<file path="config.mk">
export PLATFORM = ihp-sg13g2
export DESIGN_NAME = ps2_host_tx
export DESIGN_NICKNAME = d
export VERILOG_FILES = /design/src/rtl/ps2_pkg.sv /design/src/rtl/ps2_line_sync.sv /design/src/rtl/ps2_host_tx.sv
export SDC_FILE = /design/constraint.sdc
export NUM_CORES = 1
export LEC_CHECK = 0
export ABC_AREA = 0
export BUFFER_PORTS_ARGS = -buffer_cell sg13g2_buf_2
export CAP_MARGIN = 25
export CORE_MARGIN = 35
export CORE_UTILIZATION = 65
export DETAILED_ROUTE_END_ITERATION = 8
export PLACE_DENSITY_LB_ADDON = 0.25
export RECOVER_POWER = 100
export SETUP_SLACK_MARGIN = 0.4
export SLEW_MARGIN = 5
export SYNTH_ARGS = -nofsm -noshare
export SYNTH_HDL_FRONTEND = slang
export SYNTH_SLANG_ARGS = --single-unit
</file>
<file path="constraint.sdc">
create_clock -name Clock25 -period 2.63 [get_ports Clock25]
set_input_delay 0.263 -clock Clock25 [delete_from_list [all_inputs] [get_ports Clock25]]
set_output_delay 0.263 -clock Clock25 [all_outputs]
set_load 0.01 [all_outputs]
</file>
<file path="src/rtl/ps2_pkg.sv">
// Shared PS/2 definitions used by the host transmitter and the keyboard receiver.
package ps2_pkg;

  typedef enum logic [2:0] {
    IDLE,
    INHIBIT,
    REQ,
    SEND,
    WAIT_ACK,
    WAIT_IDLE
  } ps2_state_t;

  // Falling edges of the device clock: 11 frame bits, then the acknowledge edge.
  localparam logic [3:0] FRAME_FALLS = 4'd11;
  localparam logic [3:0] ACK_FALL    = 4'd12;

  localparam logic [7:0] CMD_SET_LEDS = 8'hED;
  localparam logic [7:0] CMD_RESET    = 8'hFF;
  localparam logic [7:0] CMD_ECHO     = 8'hEE;

  function automatic logic odd_parity(input logic [7:0] d);
    return ~^d;
  endfunction

  // Frame bit i is the level the host presents after clock fall i: start, D0..D7, P, stop.
  function automatic logic [10:0] build_frame(input logic [7:0] d, input logic p);
    return {1'b1, p, d, 1'b0};
  endfunction

endpackage

</file>
<file path="src/rtl/ps2_line_sync.sv">
// Two-stage synchronizer for an asynchronous PS/2 pin plus a one-cycle falling-edge pulse.
module ps2_line_sync (
  input  logic Clock25,
  input  logic Reset,
  input  logic line,
  output logic synced,
  output logic fall
);

  logic meta_q;
  logic sync_q;
  logic prev_q;

  // Idle PS/2 lines float high, so the chain resets to 1 to avoid a spurious edge.
  always_ff @(posedge Clock25) begin
    // NOTE: non-blocking assignments let each stage capture its predecessor's old value, forming a real shift chain.
    if (!Reset) begin
      meta_q <= 1'b1;
      sync_q <= 1'b1;
      prev_q <= 1'b1;
    end else begin
      meta_q <= line;
      sync_q <= meta_q;
      prev_q <= sync_q;
    end
  end

  assign synced = sync_q;
  assign fall   = prev_q & ~sync_q;

endmodule

</file>
<file path="src/rtl/ps2_host_tx.sv">
// PS/2 host-to-device command transmitter: inhibit, request-to-send, clock out 11 bits
// on device clock falls, then collect the acknowledge; every output is registered.
module ps2_host_tx
  import ps2_pkg::*;
#(
  parameter int unsigned INHIBIT_CYCLES = 2500,
  parameter int unsigned TIMEOUT_CYCLES = 375000
) (
  input  logic       Clock25,
  input  logic       Reset,
  input  logic       Start,
  input  logic [7:0] DataI,
  output logic       Busy,
  output logic       Done,
  output logic       AckErr,
  output logic       Timeout,
  input  logic       ClockT_in,
  input  logic       DataT_in,
  output logic       ClockT_oe,
  output logic       DataT_oe
);

  localparam int unsigned TMO_W = $clog2(TIMEOUT_CYCLES + 1);
  localparam int unsigned INH_W = (INHIBIT_CYCLES > 1) ? $clog2(INHIBIT_CYCLES) : 1;
  localparam logic [INH_W-1:0] INH_LAST = INH_W'(INHIBIT_CYCLES - 1);
  localparam logic [TMO_W-1:0] TMO_LAST = TMO_W'(TIMEOUT_CYCLES - 1);

  ps2_state_t       state, state_d;
  logic [INH_W-1:0] inh_cnt, inh_cnt_d;
  logic [TMO_W-1:0] tmo_cnt, tmo_cnt_d;
  logic [3:0]       edge_cnt, edge_cnt_d, edge_nxt;
  logic [7:0]       data_q, data_d;
  logic             parity_q, parity_d;
  logic             busy_d, done_d, ack_err_d, timeout_d, clk_oe_d, data_oe_d;

  logic        clk_sync, clk_fall, data_sync, data_fall_unused;
  logic [10:0] frame;
  logic        counting, line_idle, tmo_expire, abort;

  ps2_line_sync u_clk_sync (
    .Clock25 (Clock25),
    .Reset   (Reset),
    .line    (ClockT_in),
    .synced  (clk_sync),
    .fall    (clk_fall)
  );

  ps2_line_sync u_data_sync (
    .Clock25 (Clock25),
    .Reset   (Reset),
    .line    (DataT_in),
    .synced  (data_sync),
    .fall    (data_fall_unused)
  );

  assign frame      = build_frame(data_q, parity_q);
  assign edge_nxt   = edge_cnt + 4'd1;
  assign counting   = state inside {REQ, SEND, WAIT_ACK, WAIT_IDLE};
  assign line_idle  = clk_sync & data_sync;
  assign tmo_expire = (tmo_cnt == TMO_LAST);
  // A completion seen on the terminal cycle takes priority over the abort.
  assign abort      = counting && tmo_expire && !(state == WAIT_IDLE && line_idle);

  always_ff @(posedge Clock25) begin
    if (!Reset) begin
      state     <= IDLE;
      inh_cnt   <= '0;
      tmo_cnt   <= '0;
      edge_cnt  <= '0;
      data_q    <= '0;
      parity_q  <= 1'b0;
      Busy      <= 1'b0;
      Done      <= 1'b0;
      AckErr    <= 1'b0;
      Timeout   <= 1'b0;
      ClockT_oe <= 1'b0;
      DataT_oe  <= 1'b0;
    end else begin
      state     <= state_d;
      inh_cnt   <= inh_cnt_d;
      tmo_cnt   <= tmo_cnt_d;
      edge_cnt  <= edge_cnt_d;
      data_q    <= data_d;
      parity_q  <= parity_d;
      Busy      <= busy_d;
      Done      <= done_d;
      AckErr    <= ack_err_d;
      Timeout   <= timeout_d;
      ClockT_oe <= clk_oe_d;
      DataT_oe  <= data_oe_d;
    end
  end

  always_comb begin
    // NOTE: assigning a default before the case keeps every path assigned, so no latch is inferred.
    state_d = state;
    unique case (state)
      IDLE:      if (Start) state_d = INHIBIT;
      INHIBIT:   if (inh_cnt == INH_LAST) state_d = REQ;
      REQ:       if (clk_fall) state_d = SEND;
      SEND:      if (clk_fall && edge_nxt == FRAME_FALLS) state_d = WAIT_ACK;
      WAIT_ACK:  if (clk_fall && edge_nxt == ACK_FALL) state_d = WAIT_IDLE;
      WAIT_IDLE: if (line_idle) state_d = IDLE;
      default:   state_d = IDLE;
    endcase
    if (abort) state_d = IDLE;
  end

  // Next values of the registered outputs and datapath.
  always_comb begin
    inh_cnt_d  = inh_cnt;
    tmo_cnt_d  = counting ? tmo_cnt + TMO_W'(1) : tmo_cnt;
    edge_cnt_d = edge_cnt;
    data_d     = data_q;
    parity_d   = parity_q;
    busy_d     = Busy;
    done_d     = 1'b0;
    ack_err_d  = AckErr;
    timeout_d  = 1'b0;
    clk_oe_d   = ClockT_oe;
    data_oe_d  = DataT_oe;

    unique case (state)
      IDLE: begin
        if (Start) begin
          data_d    = DataI;
          parity_d  = odd_parity(DataI);
          inh_cnt_d = '0;
          busy_d    = 1'b1;
          ack_err_d = 1'b0;
          clk_oe_d  = 1'b1;
          data_oe_d = (INHIBIT_CYCLES == 1);
        end
      end
      INHIBIT: begin
        inh_cnt_d = inh_cnt + INH_W'(1);
        if (inh_cnt == INH_LAST) begin
          clk_oe_d   = 1'b0;
          data_oe_d  = 1'b1;
          tmo_cnt_d  = '0;
          edge_cnt_d = '0;
        end else if (inh_cnt + INH_W'(1) == INH_LAST) begin
          // Data goes low during the final inhibit cycle so the start bit is already up at release.
          data_oe_d = 1'b1;
        end
      end
      REQ, SEND: begin
        if (clk_fall) begin
          edge_cnt_d = edge_nxt;
          if (edge_nxt < FRAME_FALLS) data_oe_d = ~frame[edge_nxt];
        end
      end
      WAIT_ACK: begin
        if (clk_fall) begin
          edge_cnt_d = edge_nxt;
          ack_err_d  = data_sync;
        end
      end
      WAIT_IDLE: begin
        if (line_idle) begin
          done_d = 1'b1;
          busy_d = 1'b0;
        end
      end
      default: ;
    endcase

    if (abort) begin
      timeout_d = 1'b1;
      busy_d    = 1'b0;
      clk_oe_d  = 1'b0;
      data_oe_d = 1'b0;
    end
  end

endmodule

</file>
==> metrics.md, run 1 <==
| Metric | Value |
|---|---|
| Status | `finished with violations` |
| Tightest Pin Transition | `0.362 ns` |
| Routed vias/inst | `5.80` |
| Lkg Pwr | `146 nW` |
| Net Switching | `0.310 mW` |
| ANT cells | `0` |
| Power density cells | `301 mW/mm^2` |
| Switch share | `15.4%` |
| Worst r2r path cells | `6` |
| Worst-skew pair later-pin latency | `0.33 ns` |
| H-tree levels | `4` |
| Worst slack at placement | `0.922 ns` |
| Worst-path fanout max | `8` |
| GR Util Metal4 | `0.0837%` |
| Placed cell areas | `0.00631 mm^2` |
| Max Cap Viol | `0` |
| Boundary pin count | `19` |
| RePlAce Congestion | `0.468` |
| Global Route Metal2 Usage | `13.7%` |
| Clock root buffer | `buf_4` |
| Clk buf depth | `2` |
| Inst Count DP | `426` |
| Min-Delay Path Class | `input pin to flop` |
| Clk_skew | `0.00421 ns` |
| Maximum VDD drop | `1.58 mV` |
| Sequential share of the synthesized area | `49.6%` |
| Clk sink count | `58` |
| Fin Hold WS | `0.0939 ns` |
| FP Rows | `24` |
| Post-route DRC | `0` |
| Worst Slack Setup Final | `0.840 ns` |
| Drt first pass iters | `4` |
| Core ar. | `0.00849 mm^2` |
| Die area | `0.0269 mm^2` |
| Reg clk slew, reported paths | `0.03 ns` |
| Max frequency | `559 MHz` |
| Die width | `164 um` |
| Iteration-0 DRC Markers | `231` |
| R2r setup slk | `0.84 ns` |
| Max-fanout violation count | `1` |
| Synth Area per Inst | `16.5 um^2` |
| Die height | `164 um` |
| Cts repair resizes | `0` |
| Netlist cell types | `32` |
| Kind of critical path | `flop to flop` |
| Final period utilization | `68.1%` |
| Final Non-Filler Cells | `449` |
| Critical Path RT | `2.83 ns` |
| CTS tree | `built` |
| WP data arrival | `1.99 ns` |
| Leading area contributor after synthesis | `dfrbpq_1` |
| GRT busiest layer | `Metal2` |
| Tmin final | `1.79 ns` |
| TritonCTS buffer count | `17` |
| Initial antenna violation count | `0` |
| Total Routed Length | `9.29 mm` |
| Most numerous cell in the Yosys netlist | `dfrbpq_1` |
| Final setup fails | `0` |
| Synth top cells by count | `dfrbpq_1 (58), nor2_1 (40), a21oi_1 (29)` |
| Crit path capture type | `flop` |
| Post-CTS setup buffers | `0` |
| FF+latch count, synth | `58` |
| Metal3 usage in global routing | `7.05%` |
| Finished layout cell area | `0.00671 mm^2` |
| Total negative slack | `0 ns` |
| Routed WL per cell | `20.7 um` |
| Comb power frac | `4.5%` |
| Routed Antenna Nets | `0` |
| RSZ-0062 raised after global routing | `no` |
| Well Taps | `0` |
| Via count | `2606` |
| First-pass GRT wire length | `15.5 mm` |
| Crit path to | `tmo_cnt[14]` |
| Synth Cell Area | `0.00573 mm^2` |
| Pint | `1.71 mW` |
| Vias in the first global route | `2584` |
| Synth-to-Final Area Change | `17.0%` |
| Fin util | `79.0%` |
| Post-Syn Instances | `348` |
| RR Endpoint | `tmo_cnt[14]` |
| Setup crit start kind | `flop` |
| Final HPWL from detailed placement | `6.98 mm` |
| Largest net degree at the start of global routing | `17` |
| Launch point of the worst reg-to-reg path | `state[1]` |
| Global Route Usage Sum | `5.02%` |
| Critical Path Source | `state[1]` |
| Prevailing post-synth register cell | `dfrbpq_1` |
| Synth top area share | `49.6%` |
| Largest cells by area after synthesis | `dfrbpq_1 (50%), nor2_1 (5.1%), a21oi_1 (4.6%)` |
| Hold_buf cts | `0` |
| Sequential cell fraction of total power | `60.1%` |
| Initial cell density of the core | `67.5%` |
| I/O Buffers | `18` |
| Rel. slew slack | `85.6%` |
| Failing checks | `max-fanout violations` |
| Clk pwr share | `35.4%` |
| Share of layout cells above drive strength 1 | `6.46%` |
| Final net count | `458` |
| Grt ovf | `0` |
| Slew Limit Fails | `0` |
| Ys Warns | `1` |
| Total chip power | `2.02 mW` |
| Final-report hold violation count | `0` |
[worst min path at each step]
stage | end | cells past startpoint | slack [ns] | start
6_report | u_clk_sync.meta_q | 2 | 0.09 | ClockT_in
5_1_grt | u_clk_sync.meta_q | 2 | 0.07 | ClockT_in
2_1_floorplan | u_clk_sync.synced | 1 | 0.25 | u_clk_sync.meta_q
4_1_cts | u_clk_sync.meta_q | 2 | 0.08 | ClockT_in
3_5_place_dp | u_clk_sync.synced | 1 | 0.26 | u_clk_sync.meta_q
3_3_place_gp | u_data_sync.synced | 1 | 0.26 | u_data_sync.meta_q
[critical path, stage by stage (launching register included)]
cell and delay, ns:
dfrbpq_1 0.25, xnor2_1 0.21, nor3_1 0.34, nand4_1 0.41, buf_1 0.22, nand3b_1 0.14, a21oi_1 0.09
[layout make-up]
class,instances,area [um^2]
tie cells,58,421
inverters,11,59.9
multi-input cells,266,2700
clock buffers,17,392
clock inverters,6,32.7
fillers,366,1790
repair buffers,33,259
flip-flops and latches,58,2840
[cell families (layout without fill, tap and decap cells)]
| logic type | after synthesis | count (layout) | share of synthesized area (%) |
|---|---|---|---|
| muxes | 13 | 13 | 4.12 |
| DFF | 58 | 58 | 49.6 |
| xor gates and xnor gates | 23 | 23 | 5.83 |
| and+or+nand+nor | 165 | 165 | 26.3 |
| buffers and inverters | 23 | 67 | 2.98 |
| other | 1 | 58 | 0.127 |
| AOI/OAI and AO/OA | 65 | 65 | 11.0 |
[flip-flops by register name, indices dropped and copies added, names as in the netlist]
register and count:
u_clk_sync.synced 1, u_data_sync.meta_q 1, u_clk_sync.prev_q 1, Timeout 1, DataT_oe 1, ClockT_oe 1
parity_q 1, data_q 8, tmo_cnt 19, u_data_sync.synced 1, inh_cnt 12, Done 1
Busy 1, AckErr 1, edge_cnt 4, u_clk_sync.meta_q 1, state 3
[cells in the final DEF, fill, tap and decap left out]
cell type   n
nor4_2      1
dfrbpq_1   58
xor2_1     12
buf_8      16
nor2b_1    10
buf_4       1
a22oi_1     5
buf_2      11
nand3b_1    2
or2_1       1
mux2_1     13
nand3_1    18
tiehi      58
or3_1       7
nor3_1     11
nor4_1      3
a21o_1      3
xnor2_1    11
or4_1       2
nand4_1     9
a21oi_1    29
inv_1      17
a221oi_1    4
nand2b_1   14
nor2_1     40
and4_1      3
and3_1      6
o21ai_1    24
and2_1     15
buf_1      22
nand2_1    23
[power by group through the flow]
stage / sequential, mW / combinational (mW) / clock (mW)
after floorplan: 1.22 / 0.0651 / 0
after global placement: 1.23 / 0.0863 / 0
after detailed placement: 1.23 / 0.0887 / 0
after CTS: 1.21 / 0.0898 / 0.726
after global routing: 1.22 / 0.103 / 0.769
final: 1.21 / 0.0905 / 0.714
[layer usage]
layer	wire [um]	share of wire, %
Metal2	5360	58
Metal3	3660	39
Metal4	274	3.0
Metal5	0	0
No activity file was read; power rests on OpenSTA's default activity.
==> run 2: changes to the inputs <==
--- a/config.mk
+++ b/config.mk
@@ -9,7 +9,7 @@
 export BUFFER_PORTS_ARGS = -buffer_cell sg13g2_buf_2
 export CAP_MARGIN = 25
 export CORE_MARGIN = 35
-export CORE_UTILIZATION = 65
+export CORE_UTILIZATION = 60
 export DETAILED_ROUTE_END_ITERATION = 8
 export PLACE_DENSITY_LB_ADDON = 0.25
 export RECOVER_POWER = 100
==> constraint.sdc (replaced) <==
create_clock -name Clock25 -period 1.8 [get_ports Clock25]
set_input_delay 0.18 -clock Clock25 [delete_from_list [all_inputs] [get_ports Clock25]]
set_output_delay 0.18 -clock Clock25 [all_outputs]
set_load 0.01 [all_outputs]
==> run 2 against run 1 <==
Net effect:
- the run still ends with max-fanout violations unresolved
- total power rose by 47%
- die area rose by 4.7%
- first-iteration DRC count fell by 37%
- critical path depth did not move
- clock-buffer cell count did not move
- hold slack improved by 0.0079 ns
- combinational power rose by 50%
- via count fell by 0.35%
- design area rose by 1.4%
- routed wire length rose by 1.4%
- register-to-register slack got worse by 0.40 ns
- sequential power rose by 46%
- largest cell class unchanged
==> metrics.md, run 2 (synthesized netlist as in run 1, its figures left out) <==
| Metric | Value |
|---|---|
| RePlAce Congestion | `0.463 (was 0.468)` |
| Final period utilization | `75.5% (was 68.1%)` |
| Total Routed Length | `9.42 mm (was 9.29 mm)` |
| Via count | `2597 (was 2606)` |
| Worst slack at placement | `0.278 ns (was 0.922 ns)` |
| Max Cap Viol | `0 (unchanged)` |
| Well Taps | `0 (unchanged)` |
| Maximum VDD drop | `3.17 mV (was 1.58 mV)` |
| Status | `finished with violations (unchanged)` |
| Grt ovf | `0 (unchanged)` |
| Drt first pass iters | `4 (unchanged)` |
| Routed WL per cell | `20.5 um (was 20.7 um)` |
| Setup crit start kind | `flop (unchanged)` |
| Final-report hold violation count | `0 (unchanged)` |
| Crit path capture type | `flop (unchanged)` |
| Biggest regs | `tmo_cnt: 19 flops, inh_cnt: 12 flops, data_q: 8 flops (unchanged)` |
| Lkg Pwr | `183 nW (was 146 nW)` |
| Tmin final | `1.36 ns (was 1.79 ns)` |
| Worst Slack Setup Final | `0.440 ns (was 0.840 ns)` |
| Worst-skew pair later-pin latency | `0.33 ns (about the same)` |
| Final setup fails | `0 (unchanged)` |
| Die height | `168 um (was 164 um)` |
| Max frequency | `736 MHz (was 559 MHz)` |
| Area occupied by multi-input gates | `0.00270 mm^2 (unchanged)` |
| Fin Hold WS | `0.102 ns (was 0.0939 ns)` |
| Clk sink count | `58 (unchanged)` |
| Share of layout cells above drive strength 1 | `6.75% (was 6.46%)` |
| I/O Buffers | `18 (unchanged)` |
| Initial antenna violation count | `0 (unchanged)` |
| Max-fanout violation count | `1 (unchanged)` |
| Kind of critical path | `flop to flop (unchanged)` |
| First-pass GRT wire length | `15.4 mm (was 15.5 mm)` |
| CTS tree | `built (unchanged)` |
| Vias in the first global route | `2542 (was 2584)` |
| Min-Delay Path Class | `input pin to flop (unchanged)` |
| Critical Path RT | `2.01 ns (was 2.83 ns)` |
| Routed Antenna Nets | `0 (unchanged)` |
| Placed cell areas | `0.00632 mm^2 (was 0.00631 mm^2)` |
| TritonCTS buffer count | `17 (unchanged)` |
| Launch point of the worst reg-to-reg path | `inh_cnt[6] (was state[1])` |
| Tightest Pin Transition | `0.352 ns (was 0.362 ns)` |
| Failing checks | `max-fanout violations (unchanged)` |
| Power density cells | `436 mW/mm^2 (was 301 mW/mm^2)` |
| Die width | `168 um (was 164 um)` |
| Worst hold path startpoint | `Reset (was ClockT_in)` |
| Sequential Area | `0.00284 mm^2 (unchanged)` |
| Filler Cells Inserted | `423 (was 366)` |
| Finished layout cell area | `0.00680 mm^2 (was 0.00671 mm^2)` |
| WP data arrival | `1.57 ns (was 1.99 ns)` |
| Final net count | `468 (was 458)` |
| Worst-path fanout max | `8 (unchanged)` |
| FP Rows | `25 (was 24)` |
| R2r setup slk | `0.44 ns (was 0.84 ns)` |
| Reg clk slew, reported paths | `0.03 ns (about the same)` |
| Synth-to-Final Area Change | `18.7% (was 17.0%)` |
| Initial cell density of the core | `62.2% (was 67.5%)` |
| Global Route Usage Sum | `4.69% (was 5.02%)` |
| Largest net degree at the start of global routing | `17 (unchanged)` |
| Iteration-0 DRC Markers | `145 (was 231)` |
| Slew Limit Fails | `0 (unchanged)` |
| Clk_skew | `0.00791 ns (was 0.00421 ns)` |
| Max reg flops | `19 (unchanged)` |
| ANT cells | `0 (unchanged)` |
| Most flop-heavy register | `tmo_cnt (unchanged)` |
| Rel. slew slack | `86.0% (was 85.6%)` |
| Routed vias/inst | `5.66 (was 5.80)` |
| Post-route DRC | `0 (unchanged)` |
| RSZ-0062 raised after global routing | `no (unchanged)` |
| Core ar. | `0.00921 mm^2 (was 0.00849 mm^2)` |
| Total negative slack | `0 ns (unchanged)` |
| Clock root buffer | `buf_4 (unchanged)` |
| Boundary pin count | `19 (unchanged)` |
| Final HPWL from detailed placement | `6.93 mm (was 6.98 mm)` |
| Clk buf depth | `2 (unchanged)` |
| Highest-count cells in the layout ignoring fill and taps | `dfrbpq_1 (58), tiehi (58), nor2_1 (40), a21oi_1 (29), buf_1 (28) (was dfrbpq_1 (58), tiehi (58), nor2_1 (40), a21oi_1 (29), o21ai_1 (24))` |
| H-tree levels | `4 (unchanged)` |
| Critical Path Source | `inh_cnt[6] (was state[1])` |
| Die area | `0.0281 mm^2 (was 0.0269 mm^2)` |
==> run 2: critical path, cell delays in order, from the launching register on <==
cell and delay, ns:
dfrbpq_1 0.25, nand3_1 0.15, nor2_1 0.22, nand3_1 0.17, nand2_1 0.19, buf_1 0.20, a21oi_1 0.06
==> run 2: power by group <==
| group | total [mW] | switching (mW) | internal [mW] |
|---|---|---|---|
| clock network | 1.05 | 0.376 | 0.678 |
| logic | 0.136 | 0.0780 | 0.0582 |
| registers | 1.77 | 0.0111 | 1.76 |
==> run 2: per-layer routing <==
metal / track usage (%) / vias up / wire length (um)
Metal5: 0 / - / 0
Metal2: 12.3 / 1132 / 5490
Metal1: - / 1420 / -
Metal3: 6.97 / 45 / 3650
Metal4: 0 / 0 / 273
==> run 2: area by class of cell <==
type,count,area share [%]
Multi-Input combinational cell,266,39.7
Inverter,11,0.880
Sequential cell,58,41.8
Timing Repair Buffer,43,5.20
Clock buffer,17,5.76
Clock inverter,6,0.480
Tie cell,58,6.19
==> run 2: path summary, 6_finish.rpt <==
path	end	cells after the start
setup / recovery	tmo_cnt[15]	6
hold / removal	Done	2
setup reg to reg	tmo_cnt[15]	6
hold reg to reg	u_data_sync.synced	1
==> run 2: repair_timing <==
action                                  in CTS  in global routing
setup buffers                                3                  3
endpoints found under the hold margin        2                  0
gates resized for setup                      0                  2
pin swaps                                    3                  3
hold buffers                                 2                  0
endpoints found under the setup margin      19                 17
==> run 2: through the flow <==
| step | power [mW] | std cells | utilization, % |
|---|---|---|---|
| floorplan | 1.88 | 405 | - |
| global placement | 1.92 | 428 | 68.7 |
| detailed placement | 1.92 | 428 | 68.7 |
| CTS | 2.99 | 456 | 73.9 |
| global route | 3.06 | 459 | 73.9 |
| finish | 2.97 | 459 | 73.9 |
==> run 3: changes to the inputs <==
==> constraint.sdc (replaced) <==
create_clock -name Clock25 -period 1.3 [get_ports Clock25]
set_input_delay 0.13 -clock Clock25 [delete_from_list [all_inputs] [get_ports Clock25]]
set_output_delay 0.13 -clock Clock25 [all_outputs]
set_load 0.01 [all_outputs]
==> run 3 against run 2 <==
Net effect:
- the run ends with max-fanout violations, negative setup slack unresolved
- critical path type unchanged
- sequential share of layout area decreased by 4.5 points
- total power increased by 44%
- critical path depth grew 2
- first-iteration DRC count increased to 2.6 times the previous value
- combinational power grew 75%
- clock-buffer cell count increased by 9
- register-to-register slack got worse by 0.53 ns
- highest routed layer is now Metal5
- utilization up 9.8 points
- global-route usage rose by 0.86 points
- via count increased by 23%
==> metrics.md, run 3 (synthesized netlist as in run 1, its figures left out) <==
| Metric | Value |
|---|---|
| Status | `finished with violations (unchanged)` |
| Failing checks | `max-fanout violations, negative setup slack (was max-fanout violations)` |
| H-tree levels | `4 (unchanged)` |
| Boundary pin count | `19 (unchanged)` |
| FP Rows | `25 (unchanged)` |
| Area occupied by multi-input gates | `0.00290 mm^2 (was 0.00270 mm^2)` |
| Clk buf depth | `2 (unchanged)` |
| Min-Delay Path Class | `input pin to flop (unchanged)` |
| CTS tree | `built (unchanged)` |
| Final net count | `514 (was 468)` |
| Die width | `168 um (unchanged)` |
| Die height | `168 um (unchanged)` |
| Initial antenna violation count | `0 (unchanged)` |
| Vias in the first global route | `2835 (was 2542)` |
| Clk sink count | `58 (unchanged)` |
| Well Taps | `0 (unchanged)` |
| Reg clk slew, reported paths | `0.03 ns (about the same)` |
| Worst r2r path cells | `8 (was 6)` |
| Worst-path fanout max | `5 (was 8)` |
| Rel. slew slack | `91.0% (was 86.0%)` |
| Routed vias/inst | `6.20 (was 5.66)` |
| Grt ovf | `0 (unchanged)` |
| I/O Buffers | `18 (unchanged)` |
| Inst Count DP | `438 (was 428)` |
| Lkg Pwr | `157 nW (was 183 nW)` |
| Routed WL per cell | `24.8 um (was 20.5 um)` |
| Tightest Pin Transition | `0.226 ns (was 0.352 ns)` |
| Biggest regs | `tmo_cnt: 19 flops, inh_cnt: 12 flops, data_q: 8 flops (unchanged)` |
| TritonCTS buffer count | `17 (unchanged)` |
| Iteration-0 DRC Markers | `378 (was 145)` |
| Placed cell areas | `0.00648 mm^2 (was 0.00632 mm^2)` |
| ANT cells | `0 (unchanged)` |
| Maximum VDD drop | `6.02 mV (was 3.17 mV)` |
| Max reg flops | `19 (unchanged)` |
| Core ar. | `0.00921 mm^2 (unchanged)` |
| Critical Path RT | `1.51 ns (was 2.01 ns)` |
| Crit path capture type | `flop (unchanged)` |
| Initial cell density of the core | `62.2% (unchanged)` |
| Drt first pass iters | `5 (was 4)` |
| Highest-count cells in the layout ignoring fill and taps | `tiehi (58), buf_1 (50), dfrbpq_1 (41), buf_2 (32), buf_8 (26) (was dfrbpq_1 (58), tiehi (58), nor2_1 (40), a21oi_1 (29), buf_1 (28))` |
| Most common cell after layout, fill and taps aside | `tiehi` |
| Tmin final | `1.39 ns (was 1.36 ns)` |
| Final HPWL from detailed placement | `7.45 mm (was 6.93 mm)` |
| Launch point of the worst reg-to-reg path | `state[2] (was inh_cnt[6])` |
| Most flop-heavy register | `tmo_cnt (unchanged)` |
| Synth-to-Final Area Change | `34.4% (was 18.7%)` |
| Largest net degree at the start of global routing | `17 (unchanged)` |
| Power density cells | `556 mW/mm^2 (was 436 mW/mm^2)` |
| Slew Limit Fails | `0 (unchanged)` |
| Worst Slack Setup Final | `-0.0893 ns (was 0.440 ns)` |
| Setup crit start kind | `flop (unchanged)` |
| Die area | `0.0281 mm^2 (unchanged)` |
| Max-fanout violation count | `1 (unchanged)` |
| Max Cap Viol | `0 (unchanged)` |
| Global Route Usage Sum | `5.55% (was 4.69%)` |
| RSZ-0062 raised after global routing | `yes (was no)` |
| Kind of critical path | `flop to flop (unchanged)` |
| Share of layout cells above drive strength 1 | `23.9% (was 6.75%)` |
| RR Endpoint | `inh_cnt[5] (was tmo_cnt[15])` |
| Crit path to | `inh_cnt[5] (was tmo_cnt[15])` |
| Final Non-Filler Cells | `514 (was 459)` |
| First-pass GRT wire length | `18.1 mm (was 15.4 mm)` |
| Final-report hold violation count | `0 (unchanged)` |
| Post-route DRC | `0 (unchanged)` |
| Clk_skew | `0.00647 ns (was 0.00791 ns)` |
| Final setup fails | `1 (was 0)` |
| Via count | `3186 (was 2597)` |
| Sequential Area | `0.00287 mm^2 (was 0.00284 mm^2)` |
| Worst-skew pair later-pin latency | `0.33 ns (about the same)` |
| WP data arrival | `1.60 ns (was 1.57 ns)` |
| R2r setup slk | `-0.09 ns (was 0.44 ns)` |
| Clock root buffer | `buf_4 (unchanged)` |
| Final period utilization | `107% (was 75.5%)` |
| RePlAce Congestion | `0.466 (was 0.463)` |
| Filler Cells Inserted | `317 (was 423)` |
| Finished layout cell area | `0.00770 mm^2 (was 0.00680 mm^2)` |
| Max frequency | `720 MHz (was 736 MHz)` |
| Total Routed Length | `12.7 mm (was 9.42 mm)` |
| Routed Antenna Nets | `0 (unchanged)` |
| Critical Path Source | `state[2] (was inh_cnt[6])` |
run 3: worst max-delay path, cell delays in order (launching register included):
cell	delay, ns
dfrbpq_1	0.21
buf_1	0.09
buf_1	0.08
nand2b_1	0.13
nor2_2	0.14
buf_1	0.11
nand4_1	0.21
mux2_1	0.23
nor2_2	0.06
run 3: metrics by stage:
stage	setup WS, ns	utilization (%)	hold slack (ns)	setup TNS [ns]	power, mW
3_3_place_gp	0.113	70.4	0.263	0	2.67
4_1_cts	0.145	81.9	0.0136	0	4.28
5_1_grt	-0.0793	83.6	0.0209	-0.0793	4.40
6_report	-0.0893	83.6	0.0326	-0.0893	4.28
3_5_place_dp	0.0796	70.4	0.258	0	2.67
2_1_floorplan	0.109	-	0.227	0	2.61
run 3: worst min-delay path by stage:
stage,slack [ns],from,to,cells after the start
after floorplan,0.23,ClockT_in,u_clk_sync.meta_q,1
after global placement,0.26,u_clk_sync.meta_q,u_clk_sync.synced,1
after detailed placement,0.26,u_data_sync.meta_q,u_data_sync.synced,1
after CTS,0.01,Reset,inh_cnt[10],3
after global routing,0.02,Reset,inh_cnt[10],3
final,0.03,Reset,inh_cnt[10],3
run 3: power breakdown:
part           switching [mW]  internal (mW)
Combinational           0.133          0.105
Sequential             0.0172           2.44
Clock                   0.567           1.02
Total                   0.717           3.57
run 3: final cells by class:
| cell class | instances | share of cell area [%] |
|---|---|---|
| tie cells | 58 | 5.47 |
| repair buffers | 89 | 12.3 |
| inverters | 11 | 0.848 |
| multi-input cells | 266 | 37.7 |
| clock inverters | 6 | 0.424 |
| flip-flops and latches | 58 | 37.3 |
| clock buffers | 26 | 5.94 |
run 3: what timing repair did:
item                                    in CTS  in global routing
hold buffers                                 2                  0
gates resized for setup                     51                 36
cloned                                       0                  0
setup buffers                               33                  9
endpoints found under the setup margin      52                 52
hold endpoints to repair                     2                  0
pin swaps                                   26                 27
run 3: routing by layer:
layer   GRT usage, %  wire, um  share of wire, %  vias up
Metal5             0        22              0.17        -
Metal1             -         -                 -     1524
Metal3          7.38      4550                36      205
Metal4        0.0618      1240               9.7        2
Metal2          15.6      6920                54     1455
